[config.mk]
export PLATFORM = asap7
export DESIGN_NAME = seq_frame_tx
export DESIGN_NICKNAME = d
export VERILOG_FILES = /design/src/rtl/seq_pkg.sv /design/src/rtl/seq_piso.sv /design/src/rtl/seq_frame_tx.sv
export SDC_FILE = /design/constraint.sdc
export NUM_CORES = 1
export LEC_CHECK = 0
export CORE_ASPECT_RATIO = 1.5
export CORE_MARGIN = 2.5
export CORE_UTILIZATION = 60
export CORNER = WC
export CTS_CLUSTER_DIAMETER = 8
export DETAILED_ROUTE_END_ITERATION = 8
export DONT_BUFFER_PORTS = 1
export HOLD_SLACK_MARGIN = 15.0
export PLACE_DENSITY = 0.78
export SYNTH_ARGS = -nofsm -noshare
export SYNTH_HDL_FRONTEND = slang
export SYNTH_SLANG_ARGS = --single-unit
[constraint.sdc]
# times in ps, capacitances in fF
create_clock -name clk -period 720 [get_ports clk]
set_input_delay 72 -clock clk [delete_from_list [all_inputs] [get_ports clk]]
set_output_delay 72 -clock clk [all_outputs]
set_load 2 [all_outputs]
[src/rtl/seq_pkg.sv]
// Shared constants for the 11011 sync-word serial link: sync word, FSM
// state encoding and the even-parity helper used by the transmitter.
package seq_pkg;

    // Sync word, sent MSB-first; the detector on the far end uses the same pair.
    localparam int                SYNC_W = 5;
    localparam logic [SYNC_W-1:0] SYNC   = 5'b11011;

    localparam logic [2:0] ST_IDLE = 3'd0;
    localparam logic [2:0] ST_SYNC = 3'd1;
    localparam logic [2:0] ST_DATA = 3'd2;
    localparam logic [2:0] ST_PAR  = 3'd3;
    localparam logic [2:0] ST_GAP  = 3'd4;

    typedef enum logic [2:0] {
        S_IDLE = ST_IDLE,
        S_SYNC = ST_SYNC,
        S_DATA = ST_DATA,
        S_PAR  = ST_PAR,
        S_GAP  = ST_GAP
    } state_t;

    // Widest payload the parity helper accepts; callers zero-extend.
    localparam int PAR_MAX_W = 64;

    // Even-parity bit: makes the total number of ones (payload + bit) even.
    function automatic logic even_parity(input logic [PAR_MAX_W-1:0] d);
        return ^d;
    endfunction

endpackage

[src/rtl/seq_piso.sv]
// Parallel-load, MSB-first shift register. Load wins over shift; the
// vacated LSB fills with 0. Width must be at least 2.
module seq_piso #(
    parameter int W = 8
) (
    input  logic         clk,
    input  logic         rst,
    input  logic         ld,
    input  logic         sh,
    input  logic [W-1:0] din,
    output logic         msb
);

    logic [W-1:0] sreg;

    // Shift register: reset clears, load captures, shift moves toward MSB.
    always_ff @(posedge clk) begin
        if (rst) begin
            sreg <= '0;
        end else if (ld) begin
            sreg <= din;
        end else if (sh) begin
            sreg <= {sreg[W-2:0], 1'b0};
        end
    end

    assign msb = sreg[W-1];

endmodule

[src/rtl/seq_frame_tx.sv]
// Serial frame transmitter: sync word, payload MSB-first, optional even
// parity, then an idle gap. All line outputs are registered.
//
// state  | meaning
// -------+-----------------------------------------------------------
// IDLE   | line at 0, ready high, waiting for load
// SYNC   | sync word bit on the line (cnt = bits left after this one)
// DATA   | payload bit on the line (cnt = bits left after this one)
// PAR    | even-parity bit on the line (last frame bit)
// GAP    | forced idle-0 cycles after a frame (cnt = cycles left)
//
// The state register names what is currently on the line, so every output
// is computed one cycle ahead from the next-state logic.
module seq_frame_tx
    import seq_pkg::*;
#(
    parameter int DATA_W     = 8,
    parameter int PARITY_EN  = 1,
    parameter int GAP_CYCLES = 2
) (
    input  logic              clk,
    input  logic              rst,
    input  logic              load,
    input  logic [DATA_W-1:0] data_in,
    output logic              ready,
    output logic              out,
    output logic              out_valid,
    output logic              frame_done
);

    localparam int MAX_SD  = (SYNC_W > DATA_W) ? SYNC_W : DATA_W;
    localparam int CNT_MAX = (MAX_SD > GAP_CYCLES) ? MAX_SD : GAP_CYCLES;
    localparam int CNT_W   = $clog2(CNT_MAX + 1);

    localparam logic [CNT_W-1:0] CNT_ONE   = CNT_W'(1);
    localparam logic [CNT_W-1:0] SYNC_LAST = CNT_W'(SYNC_W - 1);
    localparam logic [CNT_W-1:0] DATA_LAST = CNT_W'(DATA_W - 1);
    localparam logic [CNT_W-1:0] GAP_LAST  = CNT_W'((GAP_CYCLES > 0) ? GAP_CYCLES - 1 : 0);
    localparam logic             PAR_ON    = (PARITY_EN != 0);
    localparam logic             GAP_ON    = (GAP_CYCLES != 0);

    // The first sync bit leaves straight from IDLE, so the sync shifter is
    // preloaded with the remaining bits already aligned to its MSB.
    localparam logic [SYNC_W-1:0] SYNC_REST = {SYNC[SYNC_W-2:0], 1'b0};

    state_t             state, state_nxt;
    logic [CNT_W-1:0]   cnt, cnt_nxt;
    logic               out_nxt, out_valid_nxt, frame_done_nxt;
    logic               par_q, par_ld;
    logic               data_ld, data_sh, data_msb;
    logic               sync_ld, sync_sh, sync_msb;
    logic [PAR_MAX_W-1:0] par_arg;

    assign ready = (state == S_IDLE) && !rst;

    seq_piso #(.W(DATA_W)) u_data_piso (
        .clk (clk),
        .rst (rst),
        .ld  (data_ld),
        .sh  (data_sh),
        .din (data_in),
        .msb (data_msb)
    );

    seq_piso #(.W(SYNC_W)) u_sync_piso (
        .clk (clk),
        .rst (rst),
        .ld  (sync_ld),
        .sh  (sync_sh),
        .din (SYNC_REST),
        .msb (sync_msb)
    );

    // Zero-extend the payload for the shared parity helper.
    always_comb begin
        par_arg              = '0;
        par_arg[DATA_W-1:0]  = data_in;
    end

    // Next-state, counter and next line values.
    always_comb begin
        state_nxt      = state;
        cnt_nxt        = cnt;
        out_nxt        = 1'b0;
        out_valid_nxt  = 1'b0;
        frame_done_nxt = 1'b0;
        data_ld        = 1'b0;
        data_sh        = 1'b0;
        sync_ld        = 1'b0;
        sync_sh        = 1'b0;
        par_ld         = 1'b0;
        case (state)
            S_IDLE: begin
                if (load && ready) begin
                    state_nxt     = S_SYNC;
                    cnt_nxt       = SYNC_LAST;
                    out_nxt       = SYNC[SYNC_W-1];
                    out_valid_nxt = 1'b1;
                    data_ld       = 1'b1;
                    sync_ld       = 1'b1;
                    par_ld        = 1'b1;
                end
            end
            S_SYNC: begin
                out_valid_nxt = 1'b1;
                if (cnt != '0) begin
                    cnt_nxt = cnt - CNT_ONE;
                    out_nxt = sync_msb;
                    sync_sh = 1'b1;
                end else begin
                    state_nxt = S_DATA;
                    cnt_nxt   = DATA_LAST;
                    out_nxt   = data_msb;
                    data_sh   = 1'b1;
                end
            end
            S_DATA: begin
                if (cnt != '0) begin
                    cnt_nxt        = cnt - CNT_ONE;
                    out_nxt        = data_msb;
                    out_valid_nxt  = 1'b1;
                    data_sh        = 1'b1;
                    frame_done_nxt = !PAR_ON && (cnt == CNT_ONE);
                end else if (PAR_ON) begin
                    state_nxt      = S_PAR;
                    out_nxt        = par_q;
                    out_valid_nxt  = 1'b1;
                    frame_done_nxt = 1'b1;
                end else if (GAP_ON) begin
                    state_nxt = S_GAP;
                    cnt_nxt   = GAP_LAST;
                end else begin
                    state_nxt = S_IDLE;
                    cnt_nxt   = '0;
                end
            end
            S_PAR: begin
                if (GAP_ON) begin
                    state_nxt = S_GAP;
                    cnt_nxt   = GAP_LAST;
                end else begin
                    state_nxt = S_IDLE;
                    cnt_nxt   = '0;
                end
            end
            S_GAP: begin
                if (cnt != '0) begin
                    cnt_nxt = cnt - CNT_ONE;
                end else begin
                    state_nxt = S_IDLE;
                end
            end
            default: begin
                state_nxt = S_IDLE;
                cnt_nxt   = '0;
            end
        endcase
    end

    // State, counter, parity latch and registered line outputs.
    always_ff @(posedge clk) begin
        if (rst) begin
            state      <= S_IDLE;
            cnt        <= '0;
            out        <= 1'b0;
            out_valid  <= 1'b0;
            frame_done <= 1'b0;
            par_q      <= 1'b0;
        end else begin
            state      <= state_nxt;
            cnt        <= cnt_nxt;
            out        <= out_nxt;
            out_valid  <= out_valid_nxt;
            frame_done <= frame_done_nxt;
            if (par_ld) begin
                par_q <= even_parity(par_arg);
            end
        end
    end

endmodule
Word level (Yosys, flattened, before mapping):

Index checks and enable logic that the tools add are counted.
Widths: inputs -> output; s select.

* $add $sub $neg: 1
* equal/unequal tests: 9
* multiplexer cells: 23
* bitwise gates (word level): 1
* reductions and logical operators: 14

Operators by type and width (number)
* $reduce_xor 64->1: 1
* $mux 8: 2
* $pmux 4 s4: 1
* $pmux 3 s5: 1
* $mux 3: 4
* $mux 4: 3
* $mux 5: 2
* $reduce_or 2->1: 4
* $mux 1: 7
* $eq 3x2->1 const B: 2
* $ne 2x2->1 const B: 3
* $ne 2x1->1 const B: 2
* $pmux 1 s2: 2
* $reduce_and 4->1: 1
* $reduce_bool 2->1: 2
* $reduce_bool 4->1: 1
* $sub 4x1->4 const B: 1
* $eq 3x1->1 const B: 1
* $eq 3x3->1 const B: 1
* $logic_not 3->1: 1
* $pmux 1 s3: 1
* $logic_and 1x1->1: 2
* $reduce_and 2->1: 1
* $logic_not 1->1: 1
* $not 1->1: 1

* flip-flop bits (word level): 23
* input port bits: 11
* output and inout port bits: 4
* logic and storage cells: 57

Longest topological paths before layout:

Gate-level depths: netlist of run 1.

* word-level depth: 6
* gate-level depth with buffers: 9
* mapped depth without buffers: 5

Hierarchy:

A second synthesis of run 1 with hierarchy kept.

* cells, all modules: 180
* area, all modules: 21.753 um^2

By module, submodules not included
* seq_frame_tx: times used 1, cells an instance 93, area each 11.022 um^2, seq. area each 3.208 um^2
* seq_piso (u_data_piso): times used 1, cells an instance 53, area each 6.634 um^2, seq. area each 2.333 um^2
* seq_piso (u_sync_piso): times used 1, cells an instance 34, area each 4.097 um^2, seq. area each 1.458 um^2

Least setup slack after synthesis of run 1:

No wires, ideal clock.

* kind: register -> register
* from: reg state[1]
* to: reg u_data_piso.sreg[6]
* library setup time: 26.8 ps
* arrival: 373.0 ps
* required time: 693.2 ps
* slack: 320.1 ps
* cell stages (with the launch flop): 10
* buffers on the path: 4
* period minus slack after synthesis: 399.9 ps
* cell sequence: DFFHQNx1 -> BUFx6f -> INVx3 -> OR5x1 -> BUFx6f -> BUFx12f -> NAND2x1 -> OA22x2 -> OA211x2 -> BUFx6f

* longest elaborated chain between the ends: 6
* elaborated cells between the ends (all ways): 10
* classes of those cells: eq/ne: 2; mux: 4; reduce/logical: 4

RTL lines
* start, declared: line seq_frame_tx.sv:46 `state_t state, state_nxt;`
* start signal, assigned: line seq_frame_tx.sv:170 `state <= state_nxt;`
* $logic_not 3->1: line seq_frame_tx.sv:54, seq_frame_tx.sv:92
* $logic_and 1x1->1: line seq_frame_tx.sv:54 `assign ready = (state == S_IDLE) && !rst;`
* $logic_and 1x1->1: line seq_frame_tx.sv:94 `if (load && ready) begin`
* $mux 1: line seq_frame_tx.sv:94
* $mux 1: line seq_frame_tx.sv:92 `case (state)`
* $mux 8 / $reduce_bool 2->1 (equally long branches)
* end signal, assigned: line seq_piso.sv:21 `sreg <= din;`
* end signal, assigned: line seq_piso.sv:23 `sreg <= {sreg[W-2:0], 1'b0};`
* end, declared: line seq_piso.sv:14 `logic [W-1:0] sreg;`

Several ways; a longest one is shown, not always the timed one.
A chain may end at the register's enable or synchronous reset.

Final worst setup path of run 1:

* from: reg state[1]
* to: reg u_data_piso.sreg[2]

Same word-level chain as after synthesis.

==> impl_metrics.py, run 1 <==
metrics = {
    "clock_network": {
        "htree_levels": 1,
        "clock_latency_ps": 71,
        "root_buffer": "BUFx2",
        "cts.sinks": 23,
        "cts_resized": 0,
        "cts_made_buffers": 3,
        "cts_buffer_depth": 2,
        "cts_tree": "done",
        "clkTransAtPathRegs_ps": 58,
    },
    "power_and_ir_drop": {
        "p_clk_frac": 0.085,
        "comb_power_share": 0.523,
        "power.total_mw": 0.154,
        "p_int_mw": 0.0967,
        "p_sw_mw": 0.0570,
        "power_density_nw_per_um2": 7520,
        "power.leakage_nw": 225,
        "irDropWorstVdd_mv": 2.57,
        "pwr-share-seq": 0.393,
        "swShare": 0.370,
    },
    "detailed_routing": {
        "ant_nets": 0,
        "dr_total_vias": 1269,
        "viasPerCell": 6.44,
        "wl_um": 359,
        "dr.pass1.iters": 3,
        "wl_per_cell_um": 1.82,
        "initialDrtViolationCount": 48,
        "drc": 0,
    },
    "floorplanning": {
        "die_x_um": 9.81,
        "initial_core_util": 0.625,
        "die_h_um": 12.2,
        "row_count": 26,
        "die_area_um2": 120,
        "io_pins": 15,
        "coreArea_um2": 33.4,
    },
    "finish": {
        "nNetsFinal": 157,
        "num_antenna_cells": 0,
        "layout_common_cells": "23 x DFFHQNx1, 15 x INVx1, 12 x NAND2x1",
        "syn_to_final_growth_pct": -1.89,
        "final_common_cell": "DFFHQNx1",
        "drive_above_1_share": 0.386,
    },
    "synth": {
        "yosysTopAreaCell": "DFFHQNx1",
        "syn_nets": 169,
        "avgSynthCellArea_um2": 0.132,
        "synth-seq-cells": 23,
        "yosys_warnings": 1,
        "netlist.area_leader.share": 0.322,
        "syn_area_um2": 20.8,
        "syn_inst": 158,
        "yosys-top-cells-area": "DFFHQNx1 32%, BUFx6f 7.0%, XNOR2x2 6.9%",
        "ys_types": 33,
        "synth-seq-area-share": 0.322,
    },
    "critical_path": {
        "crit_type": "reg -> reg",
        "cp_max_fo": 16,
        "endpoint": "u_data_piso.sreg[2]",
        "r2r-end": "u_data_piso.sreg[2]",
        "crit_required_ps": 771,
        "crit_cells": 5,
        "r2r-start": "state[1]",
        "cpMaxStageDelayCell": "DFFHQNx1",
        "critPathMaxStageDelay_ps": 175,
        "cp.arrival_ps": 568,
        "rr_worst_depth": 5,
        "crit_path_start_kind": "flip-flop",
        "crit_buf_inv": 1,
        "worstSetupStartpoint": "state[1]",
        "crit_chain": "INVx3 > OR5x1 > NAND2x1 > OA22x2 > OA211x2",
        "cp-end-kind": "flip-flop",
        "crit_family": "simple AND/OR/NAND/NOR gates",
        "reg2reg_slack_ps": 203,
    },
    "timing": {
        "max_clock_freq_ghz": 1.93,
        "fin_tns_setup_ps": 0,
        "drv_slew": 0,
        "rsz0062_at_grt": "no",
        "hold_violations": 0,
        "layout_setup_ws_ps": 203,
        "slew_headroom": 0.351,
        "post-route-period-util": 0.718,
        "fin_crit_ps": 517,
        "tightest_slew_ps": 208,
        "setup_viol": 0,
        "fin_worst_skew_ps": 6.03,
    },
    "global_routing": {
        "grt_pass1_wl_um": 573,
        "grt_pass1_vias": 1266,
        "grt_overflow": 0,
        "grt_max_degree": 20,
        "track_usage": 0.0363,
    },
    "placed_design": {
        "place_hpwl_um": 276,
        "dp_slack_ps": 216,
        "io_buffers": 0,
        "gp_congestion": 0.497,
    },
    "run_status": {
        "status": "complete, no violations",
    },
    "run": {
        "maxCapViolCount": 0,
    },
    "min_path": {
        "min_path_type": "in -> reg",
    },
}
[cell usage after synthesis, drive strengths merged]
cell type  number
DFFHQN         23
BUF            21
INV            17
NAND2          12
OA211          10
OA21            9
XNOR2           9
AND2            7
AND3            7
OR3             7
AO21            6
OA22            6
OAI21           5
AOI21           3
AND4            2
AOI22           2
NOR2            2
OR4             2
AO32            1
AO33            1
MAJ             1
NOR3            1
OAI22           1
OR2             1
OR5             1
XOR2            1
[worst min-delay path by stage]
stage / startpoint / to / slack (ps) / cells past startpoint
after global routing: load / u_sync_piso.sreg[1] / 22 / 2
final: data_in[0] / u_data_piso.sreg[0] / 28 / 3
after global placement: rst / state[2] / 65 / 1
after CTS: rst / cnt[0] / 15 / 2
after detailed placement: rst / u_data_piso.sreg[0] / 65 / 1
after floorplan: data_in[0] / u_data_piso.sreg[0] / 86 / 2
[routing by layer]
metal	track usage	routed length, um	vias to the layer above
M5	0.0114	9	0
M4	0.0239	42	10
M6	0	0	0
M7	0	0	-
M1	-	-	504
M2	0.0603	110	698
M3	0.0797	196	57
[timing repair]
item,CTS,global route
setup buffers,0,0
setup endpoints to repair,0,0
hold buffers,3,1
endpoints found under the hold margin,6,1
[through the flow]
stage	cells	instance area [um2]	hold WS, ps	utilization
after floorplan	158	20.8	85.9	-
after global placement	189	19.9	65.0	0.596
after detailed placement	189	19.9	65.2	0.596
after CTS	196	20.4	15.3	0.611
after global routing	197	20.5	21.9	0.613
final	197	20.5	27.9	0.613
[worst register-to-register path, stage delays in order, from the launching register on]
cell and delay, ps:
DFFHQNx1 175, INVx3 43, OR5x1 147, NAND2x1 52, OA22x2 40, OA211x2 40
[kinds of logic (layout without fill, tap and decap cells)]
group | count (synthesis) | count (layout) | synth area share
flip-flops | 23 | 23 | 0.322
XOR/XNOR | 10 | 10 | 0.0769
AND/OR/NAND/NOR | 42 | 42 | 0.192
buffers and inverters | 38 | 25 | 0.157
adder cells (fa/ha/maj) | 1 | 1 | 0.00629
AO/OA/AOI/OAI | 44 | 44 | 0.245
[power groups by stage]
stage	clock network (mW)	logic (mW)	registers (mW)
final	0.0130	0.0804	0.0604
after detailed placement	0	0.0792	0.0619
after global placement	0	0.0775	0.0615
after floorplan	0	0.0972	0.0571
after CTS	0.0133	0.0800	0.0604
after global routing	0.0141	0.0840	0.0612
[sequential cells by signal (all words and copies together), names as in the netlist]
name / flops
out: 1
out_valid: 1
frame_done: 1
u_data_piso.sreg: 8
par_q: 1
u_sync_piso.sreg: 4
cnt: 4
state: 3
[area by class of cell]
cell class | count | area [um2]
Fill cell | 173 | 12.9
Multi-Input combinational cell | 97 | 10.9
Sequential cell | 23 | 6.71
Tap cell | 52 | 1.52
Inverter | 17 | 0.787
Clock buffer | 4 | 0.292
Timing Repair Buffer | 4 | 0.292
Power figures use the tool's default switching activity.
==> run 2: changes to the inputs <==
==> constraint.sdc (replaced) <==
# times in ps, capacitances in fF
create_clock -name clk -period 490 [get_ports clk]
set_input_delay 49 -clock clk [delete_from_list [all_inputs] [get_ports clk]]
set_output_delay 49 -clock clk [all_outputs]
set_load 2 [all_outputs]
==> run 2 against run 1 <==
Largest power group unchanged. Critical endpoint is now u_data_piso.sreg[0]. Global-route usage down 0.052 points. Worst hold slack worse by 11 ps. Final cell count increased by 3.6%. Critical path type unchanged. Sequential power rose by 38%. Sequential share of layout area down 0.80 points. Combinational power increased by 55%. Largest cell class unchanged.
==> impl_metrics.py, run 2 (synthesized netlist as in run 1, its figures left out) <==
metrics = {
    "detailed_routing": {
        "dr.pass1.iters": 2,
        "dr_total_vias": 1309,
        "wl_per_cell_um": 1.72,
        "wirelength_m2_um": 101,
        "drc": 0,
        "wl_m4_um": 48,
        "wl_um": 350,
        "ant_nets": 0,
        "wl_m3_um": 192,
        "initialDrtViolationCount": 29,
        "viasPerCell": 6.42,
    },
    "finish": {
        "layout_common_cells": "23 x DFFHQNx1, 15 x INVx1, 15 x BUFx2",
        "drive_above_1_share": 0.414,
        "largest-register": "u_data_piso.sreg",
        "stdcell_area_um2": 21.0,
        "num_antenna_cells": 0,
        "largest_register_ff_count": 8,
        "fillers": 173,
        "syn_to_final_growth_pct": 0.561,
        "nNetsFinal": 164,
        "reg.largest.list": "u_data_piso.sreg: 8 flops, cnt: 4 flops, u_sync_piso.sreg: 4 flops",
        "final_common_cell": "DFFHQNx1",
    },
    "timing": {
        "whs_ps": 16.6,
        "drv_slew": 0,
        "max_clock_freq_ghz": 2.31,
        "fin_worst_skew_ps": 7.19,
        "hold_violations": 0,
        "layout_setup_ws_ps": 57.2,
        "fin_tns_setup_ps": 0,
        "fin_crit_ps": 433,
        "tightest_slew_ps": 197,
        "slew_headroom": 0.384,
        "setup_viol": 0,
        "rsz0062_at_grt": "no",
        "post-route-period-util": 0.883,
    },
    "critical_path": {
        "crit_cells": 5,
        "crit_chain": "AND4x1 > NOR3x1 > OA21x2 > OR3x1 > AOI21x1",
        "crit_family": "simple AND/OR/NAND/NOR gates",
        "cp-end-kind": "flip-flop",
        "crit_buf_inv": 0,
        "cpMaxStageDelayCell": "DFFHQNx1",
        "critPathMaxStageDelay_ps": 116,
        "crit_path_start_kind": "flip-flop",
        "crit_required_ps": 546,
        "cp_max_fo": 10,
        "crit_type": "reg -> reg",
        "cp.arrival_ps": 489,
        "rr_worst_depth": 5,
    },
    "placed_design": {
        "io_buffers": 0,
        "place_hpwl_um": 272,
        "dp_slack_ps": 67.7,
        "post_dp_cell_area_um2": 20.2,
        "gp_congestion": 0.508,
    },
    "global_routing": {
        "grt_max_degree": 19,
        "grt_pass1_wl_um": 566,
        "track_usage": 0.0358,
        "grt_pass1_vias": 1248,
        "grt_overflow": 0,
    },
    "clock_network": {
        "cts_tree": "done",
        "cts_resized": 0,
        "cts.sinks": 23,
        "clkTransAtPathRegs_ps": 57,
        "root_buffer": "BUFx2",
        "hold_buffers": 7,
        "cts_buffer_depth": 2,
        "postCtsSetupBuffers": 0,
        "cts_made_buffers": 3,
        "htree_levels": 1,
        "clock_latency_ps": 72,
    },
    "power_and_ir_drop": {
        "p_sw_mw": 0.0837,
        "comb_power_share": 0.550,
        "pwr-share-seq": 0.365,
        "p_int_mw": 0.143,
        "power.leakage_nw": 233,
        "swShare": 0.368,
        "power.total_mw": 0.227,
        "p_clk_frac": 0.085,
        "irDropWorstVdd_mv": 4.29,
        "power_density_nw_per_um2": 10800,
    },
    "floorplanning": {
        "row_count": 26,
        "die_x_um": 9.81,
        "die_area_um2": 120,
        "io_pins": 15,
        "initial_core_util": 0.625,
        "die_h_um": 12.2,
        "coreArea_um2": 33.4,
    },
    "min_path": {
        "whs_path_depth": 3,
        "min_path_type": "in -> reg",
    },
    "run_status": {
        "status": "complete, no violations",
    },
    "run": {
        "maxCapViolCount": 0,
    },
}
## run 2: cell type report
type / count / area, um2 / area share
Timing Repair Buffer: 11 / 0.802 / 0.0382
Multi-Input combinational cell: 97 / 10.9 / 0.518
Tap cell: 52 / 1.52 / 0.0723
Sequential cell: 23 / 6.71 / 0.320
Inverter: 17 / 0.787 / 0.0376
Clock buffer: 4 / 0.292 / 0.0139
## run 2: worst paths after layout
kind | startpoint | end | slack [ps]
setup reg to reg | cnt[0] | u_data_piso.sreg[0] | 57
setup / recovery | cnt[0] | u_data_piso.sreg[0] | 57
hold reg to reg | par_q | par_q | 94
hold / removal | rst | u_sync_piso.sreg[1] | 17
## run 2: metrics by stage
step / util / cells
final: 0.628 / 204
after global placement: 0.604 / 193
after detailed placement: 0.604 / 193
after CTS: 0.628 / 204
after global routing: 0.628 / 204
after floorplan: - / 158
## run 2: tightest hold or removal path: stages
cell	delay [ps]
INVx1	7
AND3x1	28
AO32x1	33
## run 2: per-layer routing
layer,global-route usage,up-vias,share of wire
M3,0.0812,83,0.55
M4,0.0222,9,0.14
M6,0,0,0
M2,0.0586,699,0.29
M5,0.0101,0,0.023
M7,0,-,0
M1,-,518,-
## run 2: power by group through the flow
| stage | logic [mW] | clock network, mW | registers [mW] |
|---|---|---|---|
| 2_1_floorplan | 0.143 | 0 | 0.0839 |
| 3_3_place_gp | 0.120 | 0 | 0.0852 |
| 3_5_place_dp | 0.122 | 0 | 0.0853 |
| 4_1_cts | 0.125 | 0.0191 | 0.0832 |
| 5_1_grt | 0.130 | 0.0206 | 0.0842 |
| 6_report | 0.125 | 0.0193 | 0.0831 |
